--- config.mk ---
export PLATFORM = asap7
export DESIGN_NAME = causal_history_reader
export DESIGN_NICKNAME = d
export VERILOG_FILES = /design/src/rtl/causal_history_reader_pkg.sv /design/src/rtl/causal_history_reader_entry_serializer.sv /design/src/rtl/causal_history_reader.sv
export SDC_FILE = /design/constraint.sdc
export NUM_CORES = 1
export LEC_CHECK = 0
export BUFFER_PORTS_ARGS = -buffer_cell BUFx4_ASAP7_75t_R
export CAP_MARGIN = 20
export CORE_UTILIZATION = 60
export CORNER = TC
export CTS_CLUSTER_SIZE = 16
export DETAILED_ROUTE_END_ITERATION = 6
export PLACE_DENSITY_LB_ADDON = 0.05
export SETUP_SLACK_MARGIN = 2.0
export SLEW_MARGIN = 10
export SYNTH_ARGS = -nofsm -noshare
export SYNTH_HDL_FRONTEND = slang
export SYNTH_SLANG_ARGS = --single-unit
--- constraint.sdc ---
# times in ps, capacitances in fF
create_clock -name clk -period 830 [get_ports clk]
set_clock_uncertainty 15 [all_clocks]
set_input_delay 0 -clock clk [delete_from_list [all_inputs] [get_ports clk]]
set_output_delay 0 -clock clk [all_outputs]
set_load 2 [all_outputs]
--- src/rtl/causal_history_reader_pkg.sv ---
// Shared definitions for the history dump reader: FSM states, framing bytes
// and the bit layout of one 32-bit history entry.  The lattice FSM writer
// builds entries with the same offsets so both ends agree on the layout.
package causal_history_reader_pkg;

    typedef enum logic [3:0] {
        ST_IDLE,
        ST_FETCH,
        ST_LATCH,
        ST_SYNC,
        ST_DATA,
        ST_TR_MARK,
        ST_TR_CNT,
        ST_TR_FLAG,
        ST_FIN
    } state_t;

    localparam logic [7:0] SYNC_BYTE  = 8'hA5;
    localparam logic [7:0] TRAIL_BYTE = 8'h5A;

    localparam int ENTRY_W  = 32;
    localparam int TS_LSB   = 16;
    localparam int TS_W     = 16;
    localparam int TRIG_LSB = 13;
    localparam int TRIG_W   = 3;
    localparam int FROM_LSB = 8;
    localparam int FROM_W   = 5;
    localparam int TO_LSB   = 3;
    localparam int TO_W     = 5;

    // Assemble one history entry from its fields; the low pad bits stay zero.
    function automatic logic [ENTRY_W-1:0] pack_entry(
        input logic [TS_W-1:0]   ts,
        input logic [TRIG_W-1:0] trig,
        input logic [FROM_W-1:0] from_state,
        input logic [TO_W-1:0]   to_state
    );
        logic [ENTRY_W-1:0] e;
        e = '0;
        e[TS_LSB   +: TS_W]   = ts;
        e[TRIG_LSB +: TRIG_W] = trig;
        e[FROM_LSB +: FROM_W] = from_state;
        e[TO_LSB   +: TO_W]   = to_state;
        return e;
    endfunction

endpackage

--- src/rtl/causal_history_reader_entry_serializer.sv ---
// causal_entry_serializer: holds one latched 32-bit entry and hands it out
// as four bytes, most-significant first, over a valid/ready handshake.
module causal_entry_serializer
    import causal_history_reader_pkg::*;
(
    input  logic               clk,
    input  logic               rst_n,
    input  logic               load_i,
    input  logic [ENTRY_W-1:0] load_data_i,
    input  logic               go_i,
    input  logic               ready_i,
    output logic               valid_o,
    output logic [7:0]         data_o,
    output logic               last_o
);

    logic [ENTRY_W-1:0] shift_q;
    logic [1:0]         cnt_q;
    logic               valid_q;
    logic               accept;

    assign accept  = valid_q && ready_i;
    assign last_o  = accept && (cnt_q == 2'd3);
    assign valid_o = valid_q;
    assign data_o  = shift_q[ENTRY_W-1 -: 8];

    // Load captures a fresh entry; go starts presenting it; each accepted
    // byte shifts the next one up, and the fourth acceptance ends the burst.
    always_ff @(posedge clk or negedge rst_n) begin
        if (!rst_n) begin
            shift_q <= '0;
            cnt_q   <= 2'd0;
            valid_q <= 1'b0;
        end else if (load_i) begin
            shift_q <= load_data_i;
            cnt_q   <= 2'd0;
            valid_q <= 1'b0;
        end else if (go_i) begin
            valid_q <= 1'b1;
        end else if (accept) begin
            cnt_q <= cnt_q + 2'd1;
            if (cnt_q == 2'd3) begin
                valid_q <= 1'b0;
            end else begin
                shift_q <= {shift_q[ENTRY_W-9:0], 8'h00};
            end
        end
    end

endmodule

--- src/rtl/causal_history_reader.sv ---
// causal_history_reader: dumps the history RAM as a framed byte stream.
// Each entry goes out as A5 followed by its four bytes; the frame ends with
// 5A, the entry count and an overflow flag.  Writer activity during a dump
// is tracked so that overwritten-but-unread entries are reported.
module causal_history_reader
    import causal_history_reader_pkg::*;
#(
    parameter int HISTORY_DEPTH = 128,
    parameter int PTR_BITS      = 7
) (
    input  logic                clk,
    input  logic                rst_n,
    input  logic                start,
    input  logic [PTR_BITS-1:0] wr_ptr,
    input  logic                wr_wrapped,
    input  logic                wr_strobe,
    output logic                rd_en,
    output logic [PTR_BITS-1:0] rd_addr,
    input  logic [31:0]         rd_data,
    output logic [7:0]          tx_data,
    output logic                tx_valid,
    input  logic                tx_ready,
    output logic                busy,
    output logic                done,
    output logic                overflow
);

    // Counts reach HISTORY_DEPTH, so they need one bit more than a pointer;
    // the overflow threshold can reach twice that.
    localparam int CNT_W = PTR_BITS + 1;
    localparam int THR_W = PTR_BITS + 2;

    state_t              state_q;
    logic [CNT_W-1:0]    count_q;
    logic [PTR_BITS-1:0] base_q;
    logic [CNT_W-1:0]    idx_q;
    logic [CNT_W-1:0]    latched_q;
    logic [7:0]          wr_cnt_q;
    logic                overflow_q;
    logic                rd_en_q;
    logic [PTR_BITS-1:0] rd_addr_q;
    logic                hdr_valid_q;
    logic [7:0]          hdr_data_q;
    logic                busy_q;
    logic                done_q;

    logic [CNT_W-1:0]    snap_count;
    logic [PTR_BITS-1:0] snap_base;
    logic [CNT_W-1:0]    idx_next;
    logic [THR_W-1:0]    threshold;
    logic                ovf_hit;
    logic                ser_load;
    logic                ser_go;
    logic                ser_valid;
    logic [7:0]          ser_data;
    logic                ser_last;

    // A wrapped writer means the whole RAM is valid and the oldest entry
    // sits at the next-write slot; otherwise entries 0..wr_ptr-1 are valid.
    assign snap_count = wr_wrapped ? CNT_W'(HISTORY_DEPTH) : {1'b0, wr_ptr};
    assign snap_base  = wr_wrapped ? wr_ptr : '0;
    assign idx_next   = idx_q + CNT_W'(1);

    // The writer may safely advance into the free slots plus the slots
    // whose entries have already been latched; beyond that it clobbered
    // something still waiting to be read.
    assign threshold = THR_W'(HISTORY_DEPTH) - THR_W'(count_q) + THR_W'(latched_q);
    assign ovf_hit   = busy_q && (32'(wr_cnt_q) > 32'(threshold));

    assign ser_load = (state_q == ST_LATCH);
    assign ser_go   = (state_q == ST_SYNC) && tx_ready;

    causal_entry_serializer u_serializer (
        .clk         (clk),
        .rst_n       (rst_n),
        .load_i      (ser_load),
        .load_data_i (rd_data),
        .go_i        (ser_go),
        .ready_i     (tx_ready),
        .valid_o     (ser_valid),
        .data_o      (ser_data),
        .last_o      (ser_last)
    );

    assign tx_valid = (state_q == ST_DATA) ? ser_valid : hdr_valid_q;
    assign tx_data  = (state_q == ST_DATA) ? ser_data  : hdr_data_q;
    assign rd_en    = rd_en_q;
    assign rd_addr  = rd_addr_q;
    assign busy     = busy_q;
    assign done     = done_q;
    assign overflow = overflow_q;

    // Writer activity: count strobes while a dump runs and latch overflow;
    // a strobe coinciding with the accepted start happens before the
    // snapshot and is deliberately not counted.
    always_ff @(posedge clk or negedge rst_n) begin
        if (!rst_n) begin
            wr_cnt_q   <= 8'd0;
            overflow_q <= 1'b0;
        end else if (!busy_q) begin
            if (start) begin
                wr_cnt_q   <= 8'd0;
                overflow_q <= 1'b0;
            end
        end else begin
            if (wr_strobe && (wr_cnt_q != 8'hFF)) begin
                wr_cnt_q <= wr_cnt_q + 8'd1;
            end
            if (ovf_hit) begin
                overflow_q <= 1'b1;
            end
        end
    end

    // Dump sequencer: window snapshot, RAM fetch per entry, SYNC framing,
    // trailer, and the done pulse; header/trailer bytes are registered here
    // and held until the consumer accepts them.
    always_ff @(posedge clk or negedge rst_n) begin
        if (!rst_n) begin
            state_q     <= ST_IDLE;
            count_q     <= '0;
            base_q      <= '0;
            idx_q       <= '0;
            latched_q   <= '0;
            rd_en_q     <= 1'b0;
            rd_addr_q   <= '0;
            hdr_valid_q <= 1'b0;
            hdr_data_q  <= 8'h00;
            busy_q      <= 1'b0;
            done_q      <= 1'b0;
        end else begin
            case (state_q)
                ST_IDLE: begin
                    if (start) begin
                        count_q   <= snap_count;
                        base_q    <= snap_base;
                        idx_q     <= '0;
                        latched_q <= '0;
                        busy_q    <= 1'b1;
                        if (snap_count != '0) begin
                            state_q   <= ST_FETCH;
                            rd_en_q   <= 1'b1;
                            rd_addr_q <= snap_base;
                        end else begin
                            state_q     <= ST_TR_MARK;
                            hdr_valid_q <= 1'b1;
                            hdr_data_q  <= TRAIL_BYTE;
                        end
                    end
                end
                ST_FETCH: begin
                    rd_en_q <= 1'b0;
                    state_q <= ST_LATCH;
                end
                ST_LATCH: begin
                    latched_q   <= latched_q + CNT_W'(1);
                    hdr_valid_q <= 1'b1;
                    hdr_data_q  <= SYNC_BYTE;
                    state_q     <= ST_SYNC;
                end
                ST_SYNC: begin
                    if (tx_ready) begin
                        hdr_valid_q <= 1'b0;
                        state_q     <= ST_DATA;
                    end
                end
                ST_DATA: begin
                    if (ser_last) begin
                        idx_q <= idx_next;
                        if (idx_next < count_q) begin
                            state_q   <= ST_FETCH;
                            rd_en_q   <= 1'b1;
                            rd_addr_q <= base_q + idx_next[PTR_BITS-1:0];
                        end else begin
                            state_q     <= ST_TR_MARK;
                            hdr_valid_q <= 1'b1;
                            hdr_data_q  <= TRAIL_BYTE;
                        end
                    end
                end
                ST_TR_MARK: begin
                    if (tx_ready) begin
                        hdr_data_q <= 8'(count_q);
                        state_q    <= ST_TR_CNT;
                    end
                end
                ST_TR_CNT: begin
                    if (tx_ready) begin
                        hdr_data_q <= {7'b0, overflow_q | ovf_hit};
                        state_q    <= ST_TR_FLAG;
                    end
                end
                ST_TR_FLAG: begin
                    if (tx_ready) begin
                        hdr_valid_q <= 1'b0;
                        done_q      <= 1'b1;
                        state_q     <= ST_FIN;
                    end
                end
                ST_FIN: begin
                    done_q  <= 1'b0;
                    busy_q  <= 1'b0;
                    state_q <= ST_IDLE;
                end
                default: begin
                    state_q <= ST_IDLE;
                end
            endcase
        end
    end

endmodule

Word level (Yosys, flattened, before mapping)

Cells that the tools add are included.

Multiplexer cells: 60
Equal/unequal tests: 25
Bitwise logic cells: 1
Order comparisons: 2
$add $sub $neg: 7
Reductions and logical operators: 34

Operator list:

| operator                                        | number |
|---|---|
| 2-to-1 mux 32 bit                               | 4 |
| 2-to-1 mux 8 bit                                | 12 |
| case mux 8 bit (5 select lines)                 | 1 |
| 2-to-1 mux 7 bit                                | 5 |
| case mux 4 bit (8 select lines)                 | 1 |
| case mux 8 bit (2 select lines)                 | 2 |
| adder 8 x 1 -> 8 bit, second input constant     | 3 |
| 2-to-1 mux 4 bit                                | 6 |
| != test 2 bit, second input constant            | 11 |
| 2-to-1 mux 1 bit                                | 19 |
| == test 4 x 3 -> 1 bit, second input constant   | 4 |
| AND reduction 2 bit                             | 8 |
| case mux 7 bit (2 select lines)                 | 1 |
| AND reduction 6 bit                             | 2 |
| nonzero test 2 bit                              | 6 |
| AND reduction 5 bit                             | 2 |
| adder 9 x 8 -> 9 bit                            | 1 |
| greater-than comparator 8 x 9 -> 1 bit          | 1 |
| nonzero test 3 bit                              | 3 |
| subtractor 8 x 8 -> 9 bit, first input constant | 1 |
| == test 4 x 2 -> 1 bit, second input constant   | 2 |
| less-than comparator 8 bit                      | 1 |
| != test 2 x 1 -> 1 bit, second input constant   | 4 |
| != test 8 bit, second input constant            | 1 |
| other kinds (19)                                | 28 |

Register bits: 98
Logic and storage cells: 145
Input port bits: 45
Output and inout bits: 20

Depth between registers and ports, before layout

Gate-level depths: netlist of the first run.

Depth in word-level cells: 7
Mapped depth: 15

Modules after synthesis

From an unflattened synthesis of the first run, not the netlist that was laid out.

Cell total of the unflattened synthesis: 662
Area, all modules: 93.108 um^2

Modules (own cells, without submodules):

| module                  | sequential area each (um^2) | area each (um^2) | instances | cells each |
|---|---|---|---|---|
| causal_history_reader   | 23.882                      | 64.998           | 1         | 490 |
| causal_entry_serializer | 13.268                      | 28.110           | 1         | 172 |

Worst setup path before layout of the first run

Ideal clock, no wire load.

Kind: flip-flop to flip-flop
From: register count_q[5]
To: register hdr_data_q[0]
Data required time: 787.9 ps
Buffers on the path: 0
Data arrival time: 440.7 ps
Cell stages (with the launch flop): 11
Path slack: 347.2 ps
Period minus slack after synthesis: 482.8 ps
Library setup time: 27.1 ps
Cells stage by stage: DFFASRHQNx1 > INVx1 > NOR2x1 > FAx1 > NOR2x1 > AO32x1 > OR3x1 > OA211x2 > OR4x1 > AO221x1 > AOI211x1

Word-level cells in the longest chain between the ends: 7

Ends and longest elaborated chain:

| element                                | RTL line                     | source |
|---|---|---|
| start: declaration                     | causal_history_reader.sv:34  | `logic [CNT_W-1:0] count_q;` |
| start signal: assignment               | causal_history_reader.sv:135 | `count_q <= snap_count;` |
| subtractor 8 x 8 -> 9 bit              | causal_history_reader.sv:67  | `assign threshold = THR_W'(HISTORY_DEPTH) - THR_W'(count_q) + THR_W'(latched_q);` |
| adder 9 x 8 -> 9 bit                   | causal_history_reader.sv:67  |  |
| greater-than comparator 8 x 9 -> 1 bit | causal_history_reader.sv:68  | `assign ovf_hit = busy_q && (32'(wr_cnt_q) > 32'(threshold));` |
| logical AND 1 bit                      | causal_history_reader.sv:68  |  |
| bitwise OR 1 bit                       | causal_history_reader.sv:189 | `hdr_data_q <= {7'b0, overflow_q \| ovf_hit};` |
| 2-to-1 mux 8 bit                       | causal_history_reader.sv:188 | `if (tx_ready) begin` |
| case mux 8 bit (5 select lines)        | causal_history_reader.sv:132 | `case (state_q)` |
| end signal: assignment                 | causal_history_reader.sv:183 | `hdr_data_q <= 8'(count_q);` |
| end signal: assignment                 | causal_history_reader.sv:189 |  |
| end: declaration                       | causal_history_reader.sv:43  | `logic [7:0] hdr_data_q;` |

Several ways; a longest one is shown, not always the timed one. The select of a mux whose other input is x is not followed.
A chain may end at the register's enable or synchronous reset.

Worst setup path in the final report of the first run

From: register state_q[2]
To: register hdr_data_q[0]

Word-level cells in the longest chain between the ends: 3

Ends and longest elaborated chain:

| element                                                                     | RTL line                     | source |
|---|---|---|
| start: declaration                                                          | causal_history_reader.sv:33  | `state_t state_q;` |
| start signal: assignment                                                    | causal_history_reader.sv:120 | `state_q <= ST_IDLE;` |
| start signal: assignment                                                    | causal_history_reader.sv:141 | `state_q <= ST_FETCH;` |
| start signal: assignment                                                    | causal_history_reader.sv:145 | `state_q <= ST_TR_MARK;` |
| == test 4 x 2 -> 1 bit, or another cell as far along                        | causal_history_reader.sv:132 |  |
| nonzero test 5 bit (no source line) / != test 2 bit (equally long branches) | --                           |  |
| AND reduction 7 bit (no source line)                                        | --                           |  |

Several ways; a longest one is shown, not always the timed one.

==> results of run 1 <==
## area by class of cell
type                       count  area (µm²)
multi-input combinational    461        49.6
timing repair buffer         230        18.7
tie                           98        4.29
clock inverter                 4       0.379
clock buffer                  12        1.50
sequential                    98        37.1
fill                         706        33.5
tap                           90        2.62
inverter                      72        3.15
## worst max-delay path: stages (launching register included)
cell                     delay [ps]
DFFASRHQNx1_ASAP7_75t_R         108
INVx1_ASAP7_75t_R                64
NAND2x1_ASAP7_75t_R             131
AO21x1_ASAP7_75t_R               40
OR2x2_ASAP7_75t_R                20
OA31x2_ASAP7_75t_R               27
AND3x2_ASAP7_75t_R               54
AND4x1_ASAP7_75t_R               40
AOI211x1_ASAP7_75t_R             18
## worst max path at each step
stage                                      start                         to  slack [ps]
after floorplan           count_q[5]$_DFFE_PN0P_  hdr_data_q[0]$_DFFE_PN0P_         347
after global placement    state_q[2]$_DFFE_PN0P_  hdr_data_q[1]$_DFFE_PN0P_         326
after detailed placement  state_q[2]$_DFFE_PN0P_  hdr_data_q[3]$_DFFE_PN0P_         306
after CTS                 state_q[2]$_DFFE_PN0P_  hdr_data_q[0]$_DFFE_PN0P_         306
after global routing      state_q[2]$_DFFE_PN0P_  hdr_data_q[0]$_DFFE_PN0P_         286
final                     state_q[2]$_DFFE_PN0P_  hdr_data_q[0]$_DFFE_PN0P_         295
## flip-flops by register name (all words and copies together), names as in the netlist
signal	cells
state_q	4
idx_q	8
rd_en	1
latched_q	8
hdr_valid_q	1
done	1
busy	1
rd_addr	7
u_serializer.cnt_q	2
u_serializer.shift_q	32
base_q	7
u_serializer.valid_o	1
wr_cnt_q	8
count_q	8
hdr_data_q	8
overflow	1
## cells in the final DEF, fill, tap and decap left out, drive strengths merged
master | netlist | final
BUF | 43 | 242
OA21 | 33 | 33
XOR2 | 7 | 7
AOI211 | 1 | 1
AND3 | 53 | 53
NOR3 | 2 | 2
OA211 | 35 | 35
AO21 | 49 | 49
OA31 | 2 | 2
AOI21 | 45 | 45
DFFASRHQN | 98 | 98
AND2 | 24 | 24
OR4 | 16 | 16
NAND2 | 48 | 48
OR5 | 2 | 2
OAI22 | 6 | 6
AO32 | 13 | 13
AO222 | 1 | 1
OA22 | 3 | 3
AO221 | 2 | 2
XNOR2 | 25 | 25
INV | 72 | 76
OAI21 | 15 | 15
AND5 | 1 | 1
AO22 | 3 | 3
MAJ | 6 | 6
OR2 | 15 | 15
TIEHI | 1 | 98
NOR2 | 21 | 21
OR3 | 18 | 18
FA | 7 | 7
AOI22 | 1 | 1
NAND3 | 1 | 1
AND4 | 5 | 5
AO31 | 1 | 1
## stage by stage
| step | worst slack [ps] | hold WS [ps] | power, W | cell area [µm²] |
|---|---|---|---|---|
| after floorplan | 347 | -36.2 | 0.000713 | 97.6 |
| after global placement | 326 | 20.3 | 0.000769 | 103 |
| after detailed placement | 306 | 20.6 | 0.000780 | 103 |
| after CTS | 306 | 2.82 | 0.000898 | 117 |
| after global routing | 286 | 3.19 | 0.000934 | 117 |
| final | 295 | 5.08 | 0.000907 | 117 |
## power by group
part,switching (W),internal (W)
logic,0.000269,0.000276
registers,0.0000664,0.000209
clock network,0.0000499,0.0000364
## cell usage after synthesis (2+ instances only)
cell,n,share of area [%]
DFFASRHQNx1_ASAP7_75t_R,98,40
INVx1_ASAP7_75t_R,72,3.4
AND3x1_ASAP7_75t_R,52,4.9
AO21x1_ASAP7_75t_R,48,4.5
NAND2x1_ASAP7_75t_R,47,4.4
AOI21x1_ASAP7_75t_R,45,5.6
BUFx2_ASAP7_75t_R,39,3.0
OA211x2_ASAP7_75t_R,35,4.4
OA21x2_ASAP7_75t_R,33,3.6
AND2x2_ASAP7_75t_R,24,2.3
XNOR2x2_ASAP7_75t_R,22,3.8
NOR2x1_ASAP7_75t_R,20,1.9
OR3x1_ASAP7_75t_R,18,1.7
OR4x1_ASAP7_75t_R,16,1.8
OAI21x1_ASAP7_75t_R,15,1.9
OR2x2_ASAP7_75t_R,15,1.4
AO32x1_ASAP7_75t_R,13,1.6
FAx1_ASAP7_75t_R,7,1.5
XOR2x2_ASAP7_75t_R,7,1.2
MAJx2_ASAP7_75t_R,6,0.84
OAI22x1_ASAP7_75t_R,6,0.94
AND4x1_ASAP7_75t_R,4,0.44
AO22x1_ASAP7_75t_R,3,0.42
BUFx6f_ASAP7_75t_R,3,0.47
OA22x2_ASAP7_75t_R,3,0.47
XNOR2x1_ASAP7_75t_R,3,0.56
AO221x1_ASAP7_75t_R,2,0.31
NOR3x1_ASAP7_75t_R,2,0.34
OA31x2_ASAP7_75t_R,2,0.47
OR5x1_ASAP7_75t_R,2,0.25
## routing by layer
layer  GRT usage (%)  up-vias
M7                 0        -
M6                 0        0
M5              3.50        0
M4              2.66       78
M3              26.9      603
M2              28.3     4226
M1                 -     2812
## kinds of logic (layout without fill, tap and decap cells)
kind of cell               after synthesis  in the layout
other                                    1             98
buffers and inverters                  115            318
AOI/OAI and AO/OA                      210            210
adders and majority gates               13             13
xor gates and xnor gates                32             32
and+or+nand+nor                        206            206
DFF                                     98             98
## repair_timing
action                     CTS  global route
hold buffers               165             0
setup buffers                0             0
setup endpoints to repair    0             0
hold endpoints to repair   171             0
==> results_dict.tcl, run 1 <==
set metrics [dict create \
    run_status "complete, no violations" \
    seq_total_area_yosys_pct 39.8 \
    routed-wl-m3_um 1140 \
    min_delay_startpoint "wr_wrapped" \
    hold_path.class "in -> reg" \
    global_route_wire_length_before_repair_um 3440 \
    worstHoldEndpoint "count_q[7]$_DFFE_PN0P_" \
    grt_start_max_net_pins 99 \
    synthesis.yosys.warnings 1 \
    core_area_um2 151 \
    clock_tree.buffer_depth 2 \
    worst-endpoint-required_ps 874 \
    globalplace.congestion 0.599 \
    number_of_port_buffers 64 \
    netlist-cell-type-count 43 \
    crit_arrival_ps 579 \
    r2r-start "state_q[2]$_DFFE_PN0P_" \
    cts_tree "done" \
    worstHoldPathCells 5 \
    die_x_extent_um 14.5 \
    route.detailed.wl_per_inst_um 2.03 \
    wl_m4_um 237 \
    worst-path-max-fanout 26 \
    max_slew_margin_pct 24.5 \
    synth-xor-area-share_pct 5.55 \
    mapped_avg_cell_area_um2 0.138 \
    critical_path.startpoint_type "register" \
    die_height_um 14.5 \
    fraction_of_the_cycle_the_final_worst_path_needs_pct 64.4 \
    antenna_left 0 \
    remaining_drc_errors 0 \
    grt_overflow_total 0 \
    worstRegToRegCells 8 \
    yosys.area_share.simple_pct 20.1 \
    worstMarginPinSlew_ps 242 \
    wl_m2_um 712 \
    grt_setup_unrepaired "no" \
    fin_tns_setup_ps 0 \
    tritoncts.num_buffers 9 \
    dr.pass1.iters 4 \
    via_count_of_the_first_global_routing_pass 7230 \
    clk_transition_reported_paths_ps 30 \
    leakagePower_nw 89.1 \
    synthAdderAreaFrac_pct 2.38 \
    crit_type "reg -> reg" \
    vdd_ir_drop_max_uv 2010 \
    cts-root-buf "BUFx4_ASAP7_75t_R" \
    clkSinkCount 98 \
    dp.final_hpwl_um 1410 \
    timing_max_transition_violations_final 0 \
    timing_hold_violations_final 0 \
    diodes 0 \
    globalRouteTotalUtil_pct 12.6 \
    fp.dieArea_um2 209 \
    viasPerCell 7.25 \
    finalNetCount 1022 \
    layout.cells.non_filler 1065 \
    dominant_combinational_cell_family_by_area_after_synthesis "compound AO/OA/AOI/OAI gates" \
    top_level_ports 65 \
    reg2reg_slack_ps 295 \
    via_count 7719 \
    postLayoutCoreUtil_pct 77.8 \
    syn-instance-count 675 \
    ys_ff_latch 98 \
    setup_viol 0 \
    drive_gt1_share_pct 41.0 \
    r2r-end "hdr_data_q[0]$_DFFE_PN0P_" \
    asyncSetResetFlopFracSynth_pct 100 \
    number_of_drc_markers_after_the_initial_detailed_route_iteration 276 \
    initial_utilization_pct 61.8 \
    highest_layer "M5" \
    power_density_mw_per_mm2 7720 \
    clock.fmax_mhz 1870 \
    num_rows 45 \
    cp-end-kind "register" \
    detail_route.wirelength_um 2160 \
    level_count_of_the_clock_h_tree 3 \
    mappedNetlistArea_um2 93.3 \
    max_cap_viol_count 0 \
    dpl.cell_count 884 \
    ys.flop_type "DFFASRHQNx1_ASAP7_75t_R" \
    insertion_delay_ps 68 \
    synth_compound_gate_area_share_pct 25.1 \
    area_growth_syn_to_layout_pct 25.9 \
    post-route-min-period_ps 535 \
]
No activity file was read; power rests on OpenSTA's default activity.
==> run 2: changes to the inputs <==
==> constraint.sdc (replaced) <==
# times in ps, capacitances in fF
create_clock -name clk -period 555 [get_ports clk]
set_clock_uncertainty 15 [all_clocks]
set_input_delay 0 -clock clk [delete_from_list [all_inputs] [get_ports clk]]
set_output_delay 0 -clock clk [all_outputs]
set_load 2 [all_outputs]
==> run 2 against run 1 <==
Die area is the same. Critical path depth grew 4. Maximum frequency grew 5.1%. First-iteration DRC count shrank 27%. Via count shrank 0.17%. Routed wire length grew 0.37%. Clock-buffer cell count is the same. Critical endpoint unchanged. Largest power group unchanged.
==> results_dict.tcl, run 2 (synthesis gave the netlist of run 1 again) <==
set metrics [dict create \
    worst-endpoint-required_ps 588 \
    remaining_drc_errors 0 \
    detail_route.wirelength_um 2170 \
    run_status "complete, no violations" \
    via_count 7706 \
    antenna_left 0 \
    pre_cts_ws_ps 51.9 \
    clkSinkCount 98 \
    die_x_extent_um 14.5 \
    most_common_cell_after_layout_fill_and_taps_aside "BUFx2_ASAP7_75t_R" \
    viasPerCell 7.22 \
    dpl.cell_count 893 \
    num_rows 45 \
    cts_tree "done" \
    via_count_of_the_first_global_routing_pass 7222 \
    globalRouteTotalUtil_pct 12.7 \
    dp.final_hpwl_um 1420 \
    top_register "u_serializer.shift_q" \
    mostFrequentLayoutCells "BUFx2_ASAP7_75t_R (157), DFFASRHQNx1_ASAP7_75t_R (98), TIEHIx1_ASAP7_75t_R (98)" \
    dr.pass1.iters 4 \
    fp.dieArea_um2 209 \
    worst-path-max-fanout 7 \
    vdd_ir_drop_max_uv 2970 \
    cts-root-buf "BUFx4_ASAP7_75t_R" \
    grt_start_max_net_pins 99 \
    grtUsagem4_pct 2.73 \
    number_of_port_buffers 64 \
    drive_gt1_share_pct 41.1 \
    top_level_ports 65 \
    tritoncts.num_buffers 9 \
    use_m2_pct 27.4 \
    worstMarginPinSlew_ps 197 \
    level_count_of_the_clock_h_tree 3 \
    fraction_of_the_cycle_the_final_worst_path_needs_pct 91.7 \
    die_height_um 14.5 \
    clk_transition_reported_paths_ps 28 \
    post-cts-setup-buffer-count 0 \
    clock_tree.buffer_depth 2 \
    grt_setup_unrepaired "no" \
    largest_reg_flops 32 \
    grt_use_m3_pct 27.2 \
    crit_arrival_ps 542 \
    finalNetCount 1024 \
    timing_max_transition_violations_final 0 \
    hold_slack_ps 2.11 \
    r2r-end "hdr_data_q[0]$_DFFE_PN0P_" \
    max_cap_viol_count 0 \
    grt_overflow_total 0 \
    cp-end-kind "register" \
    setup_viol 0 \
    worstRegToRegCells 12 \
    critical_path.startpoint_type "register" \
    layout.cells.non_filler 1067 \
    timing_hold_violations_final 0 \
    filler_cell_count 659 \
    fin_tns_setup_ps 0 \
    area_growth_syn_to_layout_pct 26.3 \
    placedInstanceArea_um2 104 \
    post-route-min-period_ps 509 \
    postLayoutSetupSlackWorst_ps 46.2 \
    crit_type "reg -> reg" \
    insertion_delay_ps 68 \
    power_density_mw_per_mm2 11500 \
    globalplace.congestion 0.592 \
    leakagePower_nw 90.2 \
    hold_path.class "in -> async" \
    postLayoutCellArea_um2 118 \
    max_slew_margin_pct 38.5 \
    busiest_layer "M2" \
    r2r-start "latched_q[0]$_DFFE_PN0P_" \
    route.detailed.wl_per_inst_um 2.03 \
    number_of_drc_markers_after_the_initial_detailed_route_iteration 202 \
    initial_utilization_pct 61.8 \
    diodes 0 \
    reg2reg_slack_ps 46 \
    global_route_wire_length_before_repair_um 3450 \
    core_area_um2 151 \
    clock.fmax_mhz 1970 \
]
==> run 2: through the flow <==
stage,util [%],power [W]
after CTS,78.0,0.00135
after global placement,69.1,0.00116
final,78.1,0.00136
after floorplan,-,0.00107
after detailed placement,69.1,0.00118
after global routing,78.1,0.00140
==> run 2: where the power goes <==
group	switching [W]	total, W	internal [W]	leakage [nW]
clock network	0.0000732	0.000128	0.0000546	2.39
logic	0.000410	0.000827	0.000417	71.3
registers	0.0000914	0.000404	0.000313	16.5
==> run 2: worst max path at each step <==
stage,cells past startpoint,slack [ps],from,to
after floorplan,10,72,count_q[5]$_DFFE_PN0P_,hdr_data_q[0]$_DFFE_PN0P_
after global placement,12,65,latched_q[0]$_DFFE_PN0P_,hdr_data_q[0]$_DFFE_PN0P_
after detailed placement,12,52,latched_q[0]$_DFFE_PN0P_,hdr_data_q[0]$_DFFE_PN0P_
after CTS,12,51,latched_q[0]$_DFFE_PN0P_,hdr_data_q[0]$_DFFE_PN0P_
after global routing,12,34,latched_q[0]$_DFFE_PN0P_,hdr_data_q[0]$_DFFE_PN0P_
final,12,46,latched_q[0]$_DFFE_PN0P_,hdr_data_q[0]$_DFFE_PN0P_
==> run 2: cell type report <==
class,count,area [µm²],area share [%]
repair buffers,232,19.1,16.2
flip-flops and latches,98,37.1,31.5
clock buffers,12,1.50,1.27
well taps,90,2.62,2.23
tie cells,98,4.29,3.64
clock inverters,4,0.379,0.322
multi-input cells,461,49.6,42.1
inverters,72,3.15,2.67
==> run 2: repair_timing <==
action                                 in CTS  in global routing
setup endpoints to repair                   0                  0
endpoints found under the hold margin     179                  4
hold buffers                              157                  1
==> run 2: metal layers <==
layer	up-vias	wire length [µm]	share of wire (%)
M5	2	93	4.3
M1	2817	-	-
M6	2	0	0
M3	614	1130	52
M7	-	4	0.18
M4	98	245	11
M2	4173	696	32
==> run 2: worst max-delay path, stage by stage (launching register included) <==
cell,delay (ps)
DFFASRHQNx1_ASAP7_75t_R,84
INVx1_ASAP7_75t_R,43
OAI21x1_ASAP7_75t_R,23
FAx1_ASAP7_75t_R,46
INVx1_ASAP7_75t_R,20
OA211x2_ASAP7_75t_R,39
OR4x1_ASAP7_75t_R,43
XNOR2x2_ASAP7_75t_R,29
AO21x2_ASAP7_75t_R,29
OA31x2_ASAP7_75t_R,25
OR4x1_ASAP7_75t_R,37
AO221x1_ASAP7_75t_R,36
AOI211x1_ASAP7_75t_R,18
==> run 3: changes to the inputs <==
--- a/config.mk
+++ b/config.mk
@@ -5,13 +5,14 @@
 export SDC_FILE = /design/constraint.sdc
 export NUM_CORES = 1
 export LEC_CHECK = 0
+export ABC_AREA = 1
 export BUFFER_PORTS_ARGS = -buffer_cell BUFx4_ASAP7_75t_R
 export CAP_MARGIN = 20
 export CORE_UTILIZATION = 60
 export CORNER = TC
 export CTS_CLUSTER_SIZE = 16
 export DETAILED_ROUTE_END_ITERATION = 6
-export PLACE_DENSITY_LB_ADDON = 0.05
+export PLACE_DENSITY = 0.82
 export SETUP_SLACK_MARGIN = 2.0
 export SLEW_MARGIN = 10
 export SYNTH_ARGS = -nofsm -noshare
==> run 3 against run 2 <==
Highest routed layer is now M5. Via count shrank 3.0%. Largest power group is now registers. Clock-buffer cell count is the same. Worst hold slack lost 0.38 ps. Combinational power shrank 96%. Synthesized cell count grew 4.3%. Maximum frequency grew 8.1%. Power shrank 78%. Global-route usage shrank 0.55 points. Clock power is essentially flat.
==> results_dict.tcl, run 3 <==
set metrics [dict create \
    netlist-cell-type-count 40 \
    asyncSetResetFlopFracSynth_pct 100 \
    diodes 0 \
    globalplace.congestion 0.592 \
    worstMarginPinSlew_ps 189 \
    syn-instance-count 704 \
    most_common_cell_after_layout_fill_and_taps_aside "BUFx2_ASAP7_75t_R" \
    dp.final_hpwl_um 1390 \
    num_rows 46 \
    clkSinkCount 98 \
    top_register "u_serializer.shift_q" \
    timing_max_transition_violations_final 0 \
    core_area_um2 155 \
    crit_type "reg -> reg" \
    worst-endpoint-required_ps 590 \
    die_height_um 14.5 \
    via_count_of_the_first_global_routing_pass 7028 \
    route.detailed.wl_per_inst_um 1.90 \
    leakagePower_nw 111 \
    number_of_port_buffers 64 \
    timing.critical_path.mode_cell "OAI21x1_ASAP7_75t_R" \
    crit_arrival_ps 505 \
    cp-end-kind "register" \
    critical_path.startpoint_type "register" \
    setup_viol 0 \
    globalRouteTotalUtil_pct 12.1 \
    fin_tns_setup_ps 0 \
    mostFrequentLayoutCells "BUFx2_ASAP7_75t_R (132), INVx1_ASAP7_75t_R (101), DFFASRHQNx1_ASAP7_75t_R (98), TIEHIx1_ASAP7_75t_R (98), AO21x1_ASAP7_75t_R (80)" \
    fp.dieArea_um2 211 \
    global_route_wire_length_before_repair_um 3310 \
    timing_hold_violations_final 0 \
    top_level_ports 65 \
    wl_m2_um 653 \
    drive_gt1_share_pct 33.4 \
    seq_total_area_yosys_pct 39.6 \
    post-route-min-period_ps 471 \
    run_status "complete, no violations" \
    level_count_of_the_clock_h_tree 3 \
    grt_setup_unrepaired "no" \
    viasPerCell 6.88 \
    ys.flop_type "DFFASRHQNx1_ASAP7_75t_R" \
    antenna_left 0 \
    detail_route.wirelength_um 2060 \
    largest_reg_flops 32 \
    cp_slowest_stage_delay_ps 83 \
    power_density_mw_per_mm2 2540 \
    yosysTopAreaCell "DFFASRHQNx1_ASAP7_75t_R" \
    layout.cells.non_filler 1086 \
    fraction_of_the_cycle_the_final_worst_path_needs_pct 84.8 \
    mappedNetlistArea_um2 93.9 \
    finalNetCount 1041 \
    mapped_avg_cell_area_um2 0.133 \
    worst-path-max-fanout 4 \
    grt_overflow_total 0 \
    hold_path.class "in -> async" \
    wl_m4_um 230 \
    synth_common_cells "INVx1_ASAP7_75t_R (101), DFFASRHQNx1_ASAP7_75t_R (98), AO21x1_ASAP7_75t_R (80)" \
    die_x_extent_um 14.5 \
    highest_layer "M5" \
    area_growth_syn_to_layout_pct 25.0 \
    clk_transition_reported_paths_ps 30 \
    max_slew_margin_pct 40.8 \
    vdd_ir_drop_max_uv 1420 \
    clock_tree.buffer_depth 2 \
    initial_utilization_pct 60.6 \
    remaining_drc_errors 0 \
    dr.pass1.iters 4 \
    post-synth-top-count-cell "INVx1_ASAP7_75t_R" \
    insertion_delay_ps 68 \
    crit_path_cell_trace "INVx1, NOR2x1, FAx1, INVx1, NAND2x1, OAI21x1, XOR2x2, XOR2x2, NAND2x1, OAI21x1, NOR2x1, OAI21x1, AOI21x1" \
    critPathSlowestCell "FAx1_ASAP7_75t_R" \
    cts_tree "done" \
    yosys.area.top_type_share_pct 39.6 \
    ys_top_cells_by_area "DFFASRHQNx1_ASAP7_75t_R (40%), AO21x1_ASAP7_75t_R (7.5%), NAND2x1_ASAP7_75t_R (6.3%)" \
    routed-wl-m3_um 1110 \
    dpl.cell_count 937 \
    grt_start_max_net_pins 99 \
    via_count 7477 \
    max_cap_viol_count 0 \
    cts-root-buf "BUFx4_ASAP7_75t_R" \
    synthesis.yosys.warnings 1 \
    tritoncts.num_buffers 9 \
    ys_ff_latch 98 \
    clock.fmax_mhz 2120 \
    number_of_drc_markers_after_the_initial_detailed_route_iteration 190 \
]
## run 3: final cells by class
type,count,area (µm²)
Clock buffer,12,1.50
Tie cell,98,4.29
Fill cell,737,37.6
Multi-Input combinational cell,473,49.8
Clock inverter,4,0.379
Tap cell,92,2.68
Timing Repair Buffer,203,16.9
Sequential cell,98,37.1
Inverter,106,4.74
## run 3: what timing repair did
item                      4_1_cts  5_1_grt
hold buffers                  133        0
hold endpoints to repair      173        0
setup buffers                   0        0
## run 3: logic make-up (layout without fill, tap and decap cells)
| kind of cell | after synthesis | count (layout) | synth area share, % |
|---|---|---|---|
| compound gates | 221 | 221 | 24.8 |
| simple gates | 212 | 212 | 21.1 |
| buf+inv | 132 | 325 | 7.41 |
| xor+xnor | 31 | 31 | 5.33 |
| flops | 98 | 98 | 39.6 |
| other cells | 1 | 98 | 0.0466 |
| fa+ha+maj | 9 | 9 | 1.80 |
## run 3: final timing paths
| path | from | to | slack (ps) | depth (start not counted) |
|---|---|---|---|---|
| setup / recovery | count_q[5]$_DFFE_PN0P_ | hdr_data_q[0]$_DFFE_PN0P_ | 84 | 13 |
| hold / removal | rst_n | wr_cnt_q[0]$_DFFE_PN0P_ | 2 | 6 |
| setup reg to reg | count_q[5]$_DFFE_PN0P_ | hdr_data_q[0]$_DFFE_PN0P_ | 84 | 13 |
| hold reg to reg | hdr_data_q[6]$_DFFE_PN0P_ | hdr_data_q[6]$_DFFE_PN0P_ | 41 | 1 |
| max in group asynchronous | rst_n | rd_addr[1]$_DFFE_PN0P_ | 456 | 6 |
| min in group clk | wr_strobe | wr_cnt_q[1]$_DFFE_PN0P_ | 4 | 4 |
## run 3: power by group
| group | total (W) | internal, W | switching [W] |
|---|---|---|---|
| logic | 0.0000345 | 0.0000177 | 0.0000167 |
| clock network | 0.000128 | 0.0000544 | 0.0000734 |
| registers | 0.000135 | 0.000135 | 0.0000000644 |
| total | 0.000298 | 0.000207 | 0.0000902 |
## run 3: per-layer routing
| layer | GRT usage (%) | vias up |
|---|---|---|
| M7 | 0 | - |
| M6 | 0 | 0 |
| M5 | 3.48 | 0 |
| M4 | 2.98 | 81 |
| M3 | 26.5 | 545 |
| M2 | 25.9 | 4083 |
| M1 | - | 2768 |
## run 3: through the flow
step / instance area (µm²) / total power, W / setup slack, ps / util, % / hold WS (ps)
after global routing: 117 / 0.000305 / 67.3 / 75.7 / 1.82
after detailed placement: 106 / 0.000161 / 87.5 / 68.2 / 18.0
final: 117 / 0.000298 / 84.2 / 75.7 / 1.73
after floorplan: 98.2 / 0.000147 / 118 / - / -36.2
after CTS: 117 / 0.000297 / 88.1 / 75.7 / 3.71
after global placement: 106 / 0.000160 / 104 / 68.2 / 18.0
## run 3: worst max-delay path: cells and delay by family (launching register included)
| family | cells | cell delay, ps |
|---|---|---|
| flip-flops | 1 | 81 |
| AND/OR/NAND/NOR | 4 | 80 |
| buffers and inverters | 2 | 68 |
| adder cells (fa/ha/maj) | 1 | 83 |
| XOR/XNOR | 2 | 74 |
| AO/OA/AOI/OAI | 4 | 50 |
